`src/rtl/mem_arbiter.sv`:
```
// Arbiter between the core and a loader/debug port sharing one single-port
// data memory. Core has priority, but a loader that keeps losing is forced in
// after STARVE_LIMIT consecutive core grants. Read data returns one cycle
// after the grant and is steered to the requester that issued the read.
module mem_arbiter #(
    parameter int unsigned STARVE_LIMIT = 4
) (
    input  logic       clk,
    input  logic       reset,

    input  logic       core_req,
    input  logic       core_we,
    input  logic [7:0] core_addr,
    input  logic [7:0] core_wdata,
    output logic       core_gnt,
    output logic       core_stall,
    output logic       core_rvalid,
    output logic [7:0] core_rdata,

    input  logic       ld_req,
    input  logic       ld_we,
    input  logic [7:0] ld_addr,
    input  logic [7:0] ld_wdata,
    output logic       ld_gnt,
    output logic       ld_rvalid,
    output logic [7:0] ld_rdata,

    output logic       mem_en,
    output logic       mem_we,
    output logic [7:0] mem_addr,
    output logic [7:0] mem_wdata,
    input  logic [7:0] mem_rdata
);

    localparam int unsigned CW = 4;
    localparam logic [CW-1:0] LIMIT = CW'(STARVE_LIMIT);

    typedef enum logic {
        PRI_CORE = 1'b0,
        FORCE_LD = 1'b1
    } state_t;

    state_t          state;
    state_t          state_next;
    logic [CW-1:0]   starve_cnt;
    logic [CW-1:0]   starve_inc;
    logic            rd_valid;
    logic            rd_owner;      // 0 = core, 1 = loader
    logic [7:0]      core_hold;
    logic [7:0]      ld_hold;

    assign starve_inc = CW'(starve_cnt + CW'(1));

    // State register
    always_ff @(posedge clk or posedge reset) begin
        if (reset) begin
            state <= PRI_CORE;
        end else begin
            state <= state_next;
        end
    end

    // Next state: force the loader in on the grant that fills the starve count
    always_comb begin
        state_next = state;
        case (state)
            PRI_CORE: begin
                if (core_gnt && ld_req && (starve_inc == LIMIT)) begin
                    state_next = FORCE_LD;
                end
            end
            FORCE_LD: begin
                state_next = PRI_CORE;
            end
            default: begin
                state_next = PRI_CORE;
            end
        endcase
    end

    // Grant selection and memory request mux; everything held low in reset
    always_comb begin
        core_gnt   = 1'b0;
        ld_gnt     = 1'b0;
        core_stall = 1'b0;
        mem_en     = 1'b0;
        mem_we     = 1'b0;
        mem_addr   = 8'h00;
        mem_wdata  = 8'h00;
        if (!reset) begin
            case (state)
                PRI_CORE: begin
                    if (core_req) begin
                        core_gnt = 1'b1;
                    end else if (ld_req) begin
                        ld_gnt = 1'b1;
                    end
                end
                FORCE_LD: begin
                    if (ld_req) begin
                        ld_gnt = 1'b1;
                    end else if (core_req) begin
                        core_gnt = 1'b1;
                    end
                end
                default: begin
                    core_gnt = 1'b0;
                end
            endcase
            core_stall = core_req & ~core_gnt;
            mem_en     = core_gnt | ld_gnt;
            if (core_gnt) begin
                mem_we    = core_we;
                mem_addr  = core_addr;
                mem_wdata = core_wdata;
            end else if (ld_gnt) begin
                mem_we    = ld_we;
                mem_addr  = ld_addr;
                mem_wdata = ld_wdata;
            end
        end
    end

    // Count consecutive core grants taken while the loader waits
    always_ff @(posedge clk or posedge reset) begin
        if (reset) begin
            starve_cnt <= '0;
        end else if (ld_gnt || !ld_req) begin
            starve_cnt <= '0;
        end else if (core_gnt && (starve_cnt < LIMIT)) begin
            starve_cnt <= starve_inc;
        end
    end

    // Remember who issued the read so the returning data goes to them
    always_ff @(posedge clk or posedge reset) begin
        if (reset) begin
            rd_valid <= 1'b0;
            rd_owner <= 1'b0;
        end else begin
            rd_valid <= (core_gnt & ~core_we) | (ld_gnt & ~ld_we);
            rd_owner <= ld_gnt;
        end
    end

    assign core_rvalid = rd_valid & ~rd_owner;
    assign ld_rvalid   = rd_valid &  rd_owner;

    // Hold the last delivered read data for each port between responses
    always_ff @(posedge clk or posedge reset) begin
        if (reset) begin
            core_hold <= 8'h00;
            ld_hold   <= 8'h00;
        end else begin
            if (core_rvalid) begin
                core_hold <= mem_rdata;
            end
            if (ld_rvalid) begin
                ld_hold <= mem_rdata;
            end
        end
    end

    assign core_rdata = core_rvalid ? mem_rdata : core_hold;
    assign ld_rdata   = ld_rvalid   ? mem_rdata : ld_hold;

endmodule

```
`config.mk`:
```
export PLATFORM = ihp-sg13g2
export DESIGN_NAME = mem_arbiter
export DESIGN_NICKNAME = d
export VERILOG_FILES = /design/src/rtl/mem_arbiter.sv
export SDC_FILE = /design/constraint.sdc
export NUM_CORES = 1
export LEC_CHECK = 0
export BUFFER_PORTS_ARGS = -buffer_cell sg13g2_buf_2
export CORE_MARGIN = 20
export CORE_UTILIZATION = 45
export CTS_BUF_LIST = sg13g2_buf_16
export DETAILED_ROUTE_END_ITERATION = 6
export PLACE_DENSITY = 0.81
export SETUP_SLACK_MARGIN = 0.1
export SLEW_MARGIN = 15
export SYNTH_ARGS = -nofsm -noshare
export SYNTH_HDL_FRONTEND = slang
export SYNTH_SLANG_ARGS = --single-unit
```
`constraint.sdc`:
```
create_clock -name clk -period 1.15 [get_ports clk]
set_input_delay 0.1725 -clock clk [delete_from_list [all_inputs] [get_ports clk]]
set_output_delay 0.1725 -clock clk [all_outputs]
set_load 0.005 [all_outputs]
```
==> results of run 1 <==
## layer usage
layer | up-vias | GRT usage | part of all wire
Metal2 | 556 | 0.153 | 0.50
Metal4 | 0 | 0 | 0.019
Metal3 | 32 | 0.107 | 0.48
Metal1 | 674 | - | -
Metal5 | - | 0 | 0
## state kept, by name (all words and copies together), names as in the netlist
signal	cells
ld_hold	8
rd_valid	1
core_hold	8
state	1
starve_cnt	4
rd_owner	1
## path summary, 6_finish.rpt
| path | from | endpoint | slack [ns] |
|---|---|---|---|
| max reg2reg | state | starve_cnt[1] | 0.23 |
| min reg2reg | ld_hold[1] | ld_hold[1] | 0.32 |
| max in group asynchronous | reset | ld_hold[2] | 0.45 |
| min in group asynchronous | reset | starve_cnt[1] | 0.37 |
| min | core_we | rd_valid | 0.20 |
| max | state | mem_wdata[7] | 0.10 |
## worst reg2reg max path, stage by stage (launching register included)
cell      delay [ns]
dfrbpq_2        0.19
and2_2          0.09
buf_1           0.06
buf_1           0.09
nor4_1          0.18
mux2_1          0.20
## final cells by class
cell class / instances / area, um2
clock buffers: 5 / 227
repair buffers: 104 / 989
flip-flops and latches: 23 / 1130
inverters: 23 / 125
multi-input cells: 81 / 951
fillers: 233 / 1440
clock inverters: 1 / 5.44
## cell usage after synthesis
| library cell | n |
|---|---|
| buf_1 | 1 |
| nor2b_1 | 2 |
| a221oi_1 | 1 |
| nand3b_1 | 1 |
| nand2b_1 | 4 |
| and2_1 | 3 |
| buf_16 | 1 |
| dfrbpq_1 | 23 |
| a21oi_1 | 6 |
| o21ai_1 | 18 |
| buf_2 | 6 |
| nand2_1 | 4 |
| and3_1 | 1 |
| or4_1 | 1 |
| nor4_1 | 1 |
| buf_8 | 1 |
| nor4_2 | 1 |
| nand2b_2 | 1 |
| and4_1 | 1 |
| or2_1 | 1 |
| mux2_1 | 18 |
| inv_1 | 23 |
| nand3_1 | 17 |
## power breakdown
part	internal [W]	switching, W
sequential	0.00125	0.0000232
clock	0.000635	0.000229
combinational	0.000230	0.000167
## what timing repair did
action,4_1_cts,5_1_grt
setup buffers,1,4
setup endpoints to repair,23,22
pin swaps,2,2
gates cloned,0,0
gates resized for setup,12,8
## cells in the final DEF (no fill, tap or decap)
cell / instances
inv_1: 24
dfrbpq_2: 1
nand3b_1: 1
mux2_1: 18
and3_1: 1
nor4_2: 1
and2_1: 2
nand2b_1: 3
dfrbpq_1: 22
or4_1: 1
buf_1: 8
buf_16: 5
and2_2: 1
buf_8: 3
and4_1: 1
a221oi_1: 1
nand2_1: 4
buf_2: 90
a21oi_1: 6
o21ai_1: 18
nor4_1: 1
nand3_1: 17
nand2b_2: 2
buf_4: 3
nor2b_2: 2
or2_2: 1
## through the flow
| step | power, W | util | instances |
|---|---|---|---|
| detailed placement | 0.00166 | 0.631 | 226 |
| global route | 0.00262 | 0.704 | 237 |
| finish | 0.00253 | 0.704 | 237 |
| floorplan | 0.00145 | - | 136 |
| CTS | 0.00254 | 0.690 | 233 |
| global placement | 0.00166 | 0.631 | 226 |
## logic make-up (layout without fill, tap and decap cells)
family / count (synthesis) / after routing
DFF: 23 / 23
muxes: 18 / 18
and+or+nand+nor: 38 / 38
AOI/OAI and AO/OA: 25 / 25
buffers and inverters: 32 / 133
==> impl_results.md, run 1 <==
* Status: finished clean
* DP HPWL at 4880 um
* CP max FO at 4
* Metal2 Wirelength at approximately 3000 um
* Synth Instances at 136
* Pleak at approximately 120 nW
* DR WL/cell at 25.0 um
* Largest family of logic cells by synthesized area: simple AND/OR/NAND/NOR gates
* Placed Area at between 0.003 and 0.004 mm2
* Slew Limit Fails at 0
* Critical path, cell by cell: and2_2 -> or2_2 -> buf_2 -> o21ai_1 -> buf_2
* Initial Util at 0.476
* Routed WL at about 6000 um
* Num rows at 18
* Total number of vias at about 1,300
* Area Overhead vs Synth at 47.8%
* Share of layout cells above drive strength 1 at 0.460
* Worst path top cell family by delay: simple AND/OR/NAND/NOR gates
* Fmax at ~960 MHz
* DRC Markers at 0
* Clock Latency Late Sink at 0.13 ns
* First-pass GRT wire length at 8470 um
* Initial DRC count at 68
* Hold Slack at between 0.15 and 0.2 ns
* P per Cell Area at 740 mW/mm2
* Peak VDD IR at between 0.0015 and 0.002 V
* Top-Level Pins at 85
* CTS Root Cell: buf_16
* CTS tree: built
* IO buf count at 84
* Die area at 0.0125 mm2
* Ranking of synthesized cells by area: dfrbpq_1 49%, mux2_1 14%, o21ai_1 7.0%, nand3_1 6.7%, inv_1 5.4%
* Crit path max-delay cell type: dfrbpq_2
* Core area at 0.00487 mm2
* Crit. End Element: primary output
* Diode count at 0
* XOR/XNOR Fraction of Synth Area at 0
* Synth warn at 1
* Post-layout instance area at 0.00343 mm2
* Initial antenna violation count at 0
* Compound-Gate Fraction of Synth Area at 0.100
* Relative slew slack at 0.931
* Slew @ Worst Pin at 0.174 ns
* Chip Height at 112 um
* Post-synthesis simple-gate area fraction at 0.162
* Worst-path clk slew at 0.02 ns
* Largest net degree at the start of global routing at 9
* Buf/Inv on CP at 2
* Max_cap viols at 0
* N_taps at 0
* Vias per cell at about 5.3
* Clock skew at about 0.0016 ns
* Dpl ws at 0.0618 ns
* Drt pass-1 iters at 4
* Worst EP arrival at 0.87 ns
* Final setup violation count at 0
* Post-synth top area cell: dfrbpq_1
* Hold Crit Class: input port to flop
* Required @ worst endpoint at 0.98 ns
* Placer Congestion at approximately 0.63
* Setup crit start kind: flop
* Die Wd at 112 um
* Minimum clock period at between 1 and 1.5 ns
* Worst hold path depth at 2
* Mean Syn Cell Area at 17.0 um2
* Worst path max stage delay at approximately 0.19 ns
* Number of CTS-inserted buffers at 5
* Detail Route Metal4 WL at 112 um
* Post-synthesis sequential area ratio at 0.486
* Levels on crit path at 5
* FF-to-FF path depth at 5
* RSZ-0062 raised after global routing: yes
* # nets final at 284
* Mux share of post-synthesis cell area at 0.141
* CTS max path bufs at 2
* Post-route setup slack at 0.104 ns
* Setup TNS at 0 ns
* Clock tree sinks at 23
* Fin. Hold Viols at 0
* Vias in the first global route at about 1,200
* Hold_buf cts at 0
* #FFs+latches synth at 23
* CP Class: flop to primary output
* Pins over their fanout limit at 0
* Post-synth cell types at 23
* Grt ovf at 0
* Post-synth top area share at 0.486
* Mapped Nets at 182
* DRT antenna net count at 0
* H-tree depth at 2
* All-Layer GR Usage at 0.0637
* Metal3 WL at around 2800 um
* Final worst path period share at 0.910
* Mapped Area at 0.00232 mm2
* Crit-path most repeated cell: buf_2
No activity file was read; power rests on OpenSTA's default activity.
==> inputs of run 2 (changes only) <==
--- a/config.mk
+++ b/config.mk
@@ -16,3 +16,4 @@
 export SYNTH_ARGS = -nofsm -noshare
 export SYNTH_HDL_FRONTEND = slang
 export SYNTH_SLANG_ARGS = --single-unit
+export TNS_END_PERCENT = 10
==> constraint.sdc (replaced) <==
create_clock -name clk -period 1 [get_ports clk]
set_input_delay 0.15 -clock clk [delete_from_list [all_inputs] [get_ports clk]]
set_output_delay 0.15 -clock clk [all_outputs]
set_load 0.005 [all_outputs]
==> run 2 against run 1 <==
Against the previous run: highest routed layer unchanged; wire length is 1.7% higher; clock skew barely moved; critical endpoint is now mem_addr[3]; first-iteration DRC count is 13% higher; non-clock buffer count up 3; combinational power up 16%; sequential cell count unchanged; the run now ends with negative setup slack unresolved; register-to-register slack lost 0.16 ns; clock power grew 14%; count of clock-buffer cells in the layout is the same.
==> impl_results.md, run 2 (same netlist as run 1, synthesis figures left out) <==
* Metal2 Wirelength at 3220 um (+8.7%)
* Required @ worst endpoint at 0.85 ns (-0.13 ns)
* Hold_buf cts at 0 (unchanged)
* Clock share of power at 0.338 (-0.003)
* Drt pass-1 iters at 4 (unchanged)
* Area Overhead vs Synth at 50.7%
* Final Non-Filler Cells at 240 (+1.3%)
* Slew @ Worst Pin at 0.199 ns (+0.0254 ns)
* Placed cells at 231 (+2.2%)
* FF-to-FF path depth at 6 (+1)
* N_taps at 0 (unchanged)
* R2R Path End: starve_cnt[0]
* H-tree depth at 2 (unchanged)
* Clock tree sinks at 23 (unchanged)
* DRT antenna net count at 0 (unchanged)
* Initial antenna violation count at 0 (unchanged)
* Switch Pwr at 0.000475 W (+14%)
* Most frequent cells in the layout: 90 x buf_2, 23 x inv_1, 20 x dfrbpq_1, 18 x mux2_1, 18 x o21ai_1
* R2r startpoint: state
* Detail Route Metal4 WL at 39 um (-65%)
* All-Layer GR Usage at 0.0658 (+0.00210)
* Peak VDD IR at 0.00321 V (+69%)
* Core area at 0.00487 mm2 (unchanged)
* Die Wd at 112 um (unchanged)
* CTS Root Cell: buf_16
* CTS tree: built
* P per Cell Area at 834 mW/mm2 (+13%)
* Placer Congestion at 0.636 (+0.32%)
* Switching Fraction at 0.163 (-0.00192)
* RSZ-0062 raised after global routing: yes
* Total number of vias at 1,229 (-2.6%)
* Relative slew slack at 0.921 (-0.0101)
* Max_cap viols at 0 (unchanged)
* Crit. End Element: primary output
* Final worst path period share at 1.00
* Pins over their fanout limit at 0 (unchanged)
* Fin. Hold Viols at 0 (unchanged)
* Vias per cell at 5.12 (-3.8%)
* CP max FO at 8 (+4)
* DP HPWL at 4990 um (+2.2%)
* Fmax at 999 MHz
* Post-route setup slack at -0.00102 ns (-0.105 ns)
* Grt ovf at 0 (unchanged)
* Final setup violation count at 1 (+1)
* Number of CTS-inserted buffers at 5 (unchanged)
* Die area at 0.0125 mm2 (unchanged)
* # nets final at 287 (+1.1%)
* Setup crit end: mem_addr[3]
* Setup crit start kind: flop
* Num rows at 18 (unchanged)
* CP Class: flop to primary output
* FF-to-FF setup slack at 0.07 ns (-0.16 ns)
* IO buf count at 84 (unchanged)
* Crit path launch: state
* Diode count at 0 (unchanged)
* Routed WL at 6020 um (+1.7%)
* Metal3 WL at 2760 um (-3.0%)
* Pleak at 115 nW (-4.1%)
* Initial DRC count at 77 (+13%)
* Share of layout cells above drive strength 1 at 0.471 (+0.0109)
* Initial Util at 0.476 (unchanged)
* Comb pwr share at 0.158 (about the same)
* Clock Latency Late Sink at 0.13 ns (about the same)
* Chip Height at 112 um (unchanged)
* Vias in the first global route at 1,253 (+2.6%)
* Status: finished, violations left
* Leading registers by flop count: core_hold (8), ld_hold (8), starve_cnt (4)
* Commonest non-fill, non-tap cell in the layout: buf_2
* Seq pwr share at 0.504 (about the same)
* Failing checks: negative setup slack
* Total power at 0.00291 W (+15%)
* Top-Level Pins at 85 (unchanged)
* Int Pwr at 0.00244 W (+15%)
* Slew Limit Fails at 0 (unchanged)
* DR WL/cell at 25.1 um (+0.40%)
* Hold Crit Class: input port to flop
* DRC Markers at 0 (unchanged)
* Clock skew at 0.00118 ns (-0.000439 ns)
* Worst EP arrival at 0.85 ns (-0.02 ns)
* Worst-path clk slew at 0.02 ns (about the same)
* Largest net degree at the start of global routing at 9 (unchanged)
* Minimum clock period at 1.00 ns
* First-pass GRT wire length at 8670 um (+2.3%)
* CTS max path bufs at 2 (unchanged)
-- run 2: cell count changes in the layout (fill, tap and decap cells not counted), moves of 2 or more --
cell,change
buf_1,+3
buf_4,-3
buf_8,+3
dfrbpq_1,-2
dfrbpq_2,+2
-- run 2: worst min path at each step --
stage                          end  cells after the start     from  slack [ns]
final                     rd_valid                      2  core_we        0.17
after global routing      rd_valid                      2  core_we        0.17
after CTS                 rd_valid                      2  core_we        0.16
after detailed placement  rd_valid                      2  core_we        0.30
after global placement    rd_valid                      2  core_we        0.30
after floorplan           rd_valid                      1  core_we        0.23
-- run 2: power groups by stage --
stage	clock network (W)	registers (W)	logic [W]
global placement	0	0.00147	0.000444
CTS	0.000999	0.00147	0.000464
detailed placement	0	0.00147	0.000449
floorplan	0	0.00146	0.000203
global route	0.00103	0.00147	0.000504
finish	0.000983	0.00147	0.000461
-- run 2: cell type report --
type	instances	area [um2]
fillers	237	1370
flip-flops and latches	23	1130
repair buffers	107	1040
multi-input cells	81	963
clock buffers	5	227
inverters	23	127
clock inverters	1	5.44
-- run 2: critical path: stages (launching register included) --
cell and delay [ns]:
dfrbpq_2 0.19, and2_1 0.08, or2_2 0.17, buf_8 0.10, o21ai_1 0.09, buf_2 0.10
-- run 2: what timing repair did --
| action | in CTS | in global routing |
|---|---|---|
| setup buffers | 2 | 1 |
| setup endpoints to repair | 34 | 38 |
| gates resized for setup | 15 | 7 |
| hold endpoints to repair | 0 | 0 |
| pin swaps | 4 | 8 |
-- run 2: layer usage --
layer,vias up,part of all wire,track usage
Metal5,-,0,0
Metal4,0,0.0065,0
Metal3,10,0.46,0.104
Metal2,536,0.54,0.167
Metal1,683,-,-
-- run 2: metrics by stage --
step | TNS (ns) | hold WS, ns | setup WS, ns | util | instance area, um2
6_report | -0.00102 | 0.168 | -0.00102 | 0.718 | 3490
5_1_grt | -0.789 | 0.165 | -0.0644 | 0.718 | 3490
4_1_cts | -0.0353 | 0.162 | -0.0157 | 0.707 | 3440
3_5_place_dp | 0 | 0.304 | 0.00913 | 0.642 | 3130
3_3_place_gp | 0 | 0.304 | 0.0283 | 0.642 | 3130
2_1_floorplan | 0 | 0.231 | 0.214 | - | 2320
==> inputs of run 3 (changes only) <==
--- a/config.mk
+++ b/config.mk
@@ -5,9 +5,10 @@
 export SDC_FILE = /design/constraint.sdc
 export NUM_CORES = 1
 export LEC_CHECK = 0
+export ABC_AREA = 1
 export BUFFER_PORTS_ARGS = -buffer_cell sg13g2_buf_2
 export CORE_MARGIN = 20
-export CORE_UTILIZATION = 45
+export CORE_UTILIZATION = 44
 export CTS_BUF_LIST = sg13g2_buf_16
 export DETAILED_ROUTE_END_ITERATION = 6
 export PLACE_DENSITY = 0.81
==> run 3 against run 2 <==
Against the previous run: the run now ends clean; global-route usage up 0.16 points; largest cell class unchanged; non-clock buffer count up 7; sequential power about the same; utilization up 7.8 points; first-iteration DRC count down 40%; maximum frequency up 2.4%; clock power up 0.8%; wire length up 3.9%.
==> impl_results.md, run 3 <==
* Status: finished clean
* Metal3 WL at 3290 um (+19%)
* Final worst path period share at 0.978 (-0.0235)
* Mean Syn Cell Area at 14.0 um2 (-18%)
* Pleak at 94.9 nW (-17%)
* Hold_buf cts at 0 (unchanged)
* Drt pass-1 iters at 4 (unchanged)
* Seq. cell area at 0.00113 mm2 (-0.16%)
* Post-synth top area cell: dfrbpq_1
* Commonest non-fill, non-tap cell in the layout: buf_2
* Commonest cells post-synth: 33 x inv_1, 32 x nand2_1, 26 x o21ai_1, 23 x dfrbpq_1, 12 x nor2_1
* P per Cell Area at 830 mW/mm2 (-0.45%)
* Clock skew at 0.000768 ns (-0.000413 ns)
* All-Layer GR Usage at 0.0674 (+0.00161)
* IO buf count at 84 (unchanged)
* Num rows at 17 (-1)
* Mapped Area at 0.00220 mm2 (-5.2%)
* Routed WL at 6250 um (+3.9%)
* Number of CTS-inserted buffers at 5 (unchanged)
* Setup crit start kind: flop
* CP max FO at 8 (unchanged)
* Metal2 Wirelength at 2800 um (-13%)
* Switching Fraction at 0.182 (+0.0187)
* Post-synth cell types at 19 (-17%)
* Clock tree sinks at 23 (unchanged)
* RSZ-0062 raised after global routing: yes
* DRC Markers at 0 (unchanged)
* Comb pwr share at 0.176 (+0.018)
* Footprint of the multi-input gates at 884 um2 (-8.3%)
* CP Class: flop to primary output
* Slew @ Worst Pin at 0.209 ns (+0.00979 ns)
* Fin. Hold Viols at 0 (unchanged)
* Initial antenna violation count at 0 (unchanged)
* Grt ovf at 0 (unchanged)
* Required @ worst endpoint at 0.85 ns (about the same)
* Vias in the first global route at 1,331 (+6.2%)
* Die Wd at 111 um (-1.0%)
* Placer Congestion at 0.622 (-2.1%)
* DP HPWL at 4750 um (-4.8%)
* Share of layout cells above drive strength 1 at 0.495 (+0.0237)
* Largest net degree at the start of global routing at 9 (unchanged)
* Initial Util at 0.488 (+0.0114)
* Int Pwr at 0.00243 W (-0.15%)
* Clock share of power at 0.333 (-0.005)
* CTS tree: built
* Crit. End Element: primary output
* Seq pwr share at 0.491 (-0.013)
* Worst-path clk slew at 0.02 ns (about the same)
* Hold Slack at 0.181 ns (+0.0133 ns)
* Post-synth top area share at 0.513 (+0.0269)
* Ranking of synthesized cells by area: dfrbpq_1 51%, o21ai_1 11%, nand2_1 11%, inv_1 8.2%, a21oi_1 4.1%
* CTS Root Cell: buf_16
* Peak VDD IR at 0.00450 V (+40%)
* Slew Limit Fails at 0 (unchanged)
* Fmax at 1020 MHz (+2.4%)
* N_taps at 0 (unchanged)
* Post-synthesis sequential area ratio at 0.513 (+0.0269)
* Leading registers by flop count: core_hold (8), ld_hold (8), starve_cnt (4)
* Total number of vias at 1,326 (+7.9%)
* CTS max path bufs at 2 (unchanged)
* Die area at 0.0122 mm2 (-2.0%)
* Area Overhead vs Synth at 63.2%
* Pins over their fanout limit at 0 (unchanged)
* # nets final at 320 (+11%)
* Hold Crit Class: input port to flop
* Initial DRC count at 46 (-40%)
* Chip Height at 111 um (-1.0%)
* Most frequent cells in the layout: 88 x buf_2, 32 x inv_1, 28 x nand2_1, 26 x o21ai_1, 21 x dfrbpq_1
* Vias per cell at 4.86 (-5.1%)
* Final setup violation count at 0 (-1)
* Core area at 0.00450 mm2 (-7.5%)
* DRT antenna net count at 0 (unchanged)
* Fillers at 175 (-26%)
* H-tree depth at 2 (unchanged)
* First-pass GRT wire length at 8780 um (+1.3%)
* Synth Instances at 157 (+15%)
* Top-Level Pins at 85 (unchanged)
* Mapped Nets at 203 (+12%)
* Fin util at 0.796 (+0.0780)
* Relative slew slack at 0.917 (-0.00390)
* Placed Area at 0.00301 mm2 (-3.7%)
* #FFs+latches synth at 23 (unchanged)
* Synth warn at 1 (unchanged)
* Post-layout instance area at 0.00358 mm2 (+2.6%)
* DR WL/cell at 22.9 um (-8.7%)
* Detail Route Metal4 WL at 166 um (+330%)
* Switch Pwr at 0.000541 W (+14%)
* Top-count cell post-synth: inv_1
* Diode count at 0 (unchanged)
* Worst EP arrival at 0.83 ns (-0.02 ns)
* Max_cap viols at 0 (unchanged)
* Most common flop cell mapped by yosys: dfrbpq_1
* Clock Latency Late Sink at 0.13 ns (about the same)
* Minimum clock period at 0.978 ns (-0.0235 ns)
## run 3: path summary, 6_finish.rpt
check | end | from | depth (start not counted) | slack (ns)
worst max-delay path | core_rdata[2] | rd_valid | 5 | 0.02
worst min-delay path | rd_valid | core_we | 2 | 0.18
worst max register to register | core_hold[7] | rd_valid | 7 | 0.06
worst min register to register | starve_cnt[3] | starve_cnt[3] | 1 | 0.27
max in group asynchronous | ld_hold[6] | reset | 3 | 0.39
min in group asynchronous | state | reset | 2 | 0.33
## run 3: stage by stage
stage	total power [W]	setup slack, ns	std cells	setup TNS [ns]
2_1_floorplan	0.00162	0.253	157	0
3_3_place_gp	0.00187	0.0945	248	0
3_5_place_dp	0.00188	0.0752	248	0
4_1_cts	0.00292	0.0182	263	0
5_1_grt	0.00309	-0.0508	273	-0.384
6_report	0.00297	0.0225	273	0
## run 3: what timing repair did
item	4_1_cts	5_1_grt
gates resized for setup	12	27
setup buffers	9	10
pin swaps	1	13
endpoints found under the setup margin	30	35
## run 3: final cells by class
cell class	instances	share of cell area
Inverter	36	0.0592
Timing Repair Buffer	114	0.314
Multi-Input combinational cell	94	0.247
Sequential cell	23	0.315
Clock inverter	1	0.00152
Clock buffer	5	0.0633
## run 3: cell families (layout without fill, tap and decap cells)
family,count (synthesis),in the layout,synth area share
AO/OA/AOI/OAI,36,36,0.149
XOR/XNOR,1,1,0.00661
AND/OR/NAND/NOR,57,57,0.205
flip-flops,23,23,0.513
buffers and inverters,40,156,0.126
## run 3: metal layers
layer / share of wire / track usage
Metal2: 0.45 / 0.141
Metal3: 0.53 / 0.129
Metal5: 0 / 0
Metal4: 0.027 / 0
## run 3: power groups by stage
stage	clock (W)	combinational (W)	sequential, W
final	0.000991	0.000523	0.00146
after global routing	0.00104	0.000582	0.00147
after CTS	0.00100	0.000463	0.00145
after detailed placement	0	0.000419	0.00146
after global placement	0	0.000412	0.00145
after floorplan	0	0.000171	0.00145
## run 3: critical path, cell delays in order, from the launching register on
cell and delay, ns:
dfrbpq_2 0.18, nor2b_2 0.18, buf_8 0.13, nor2_2 0.04, a21oi_2 0.07, buf_2 0.09
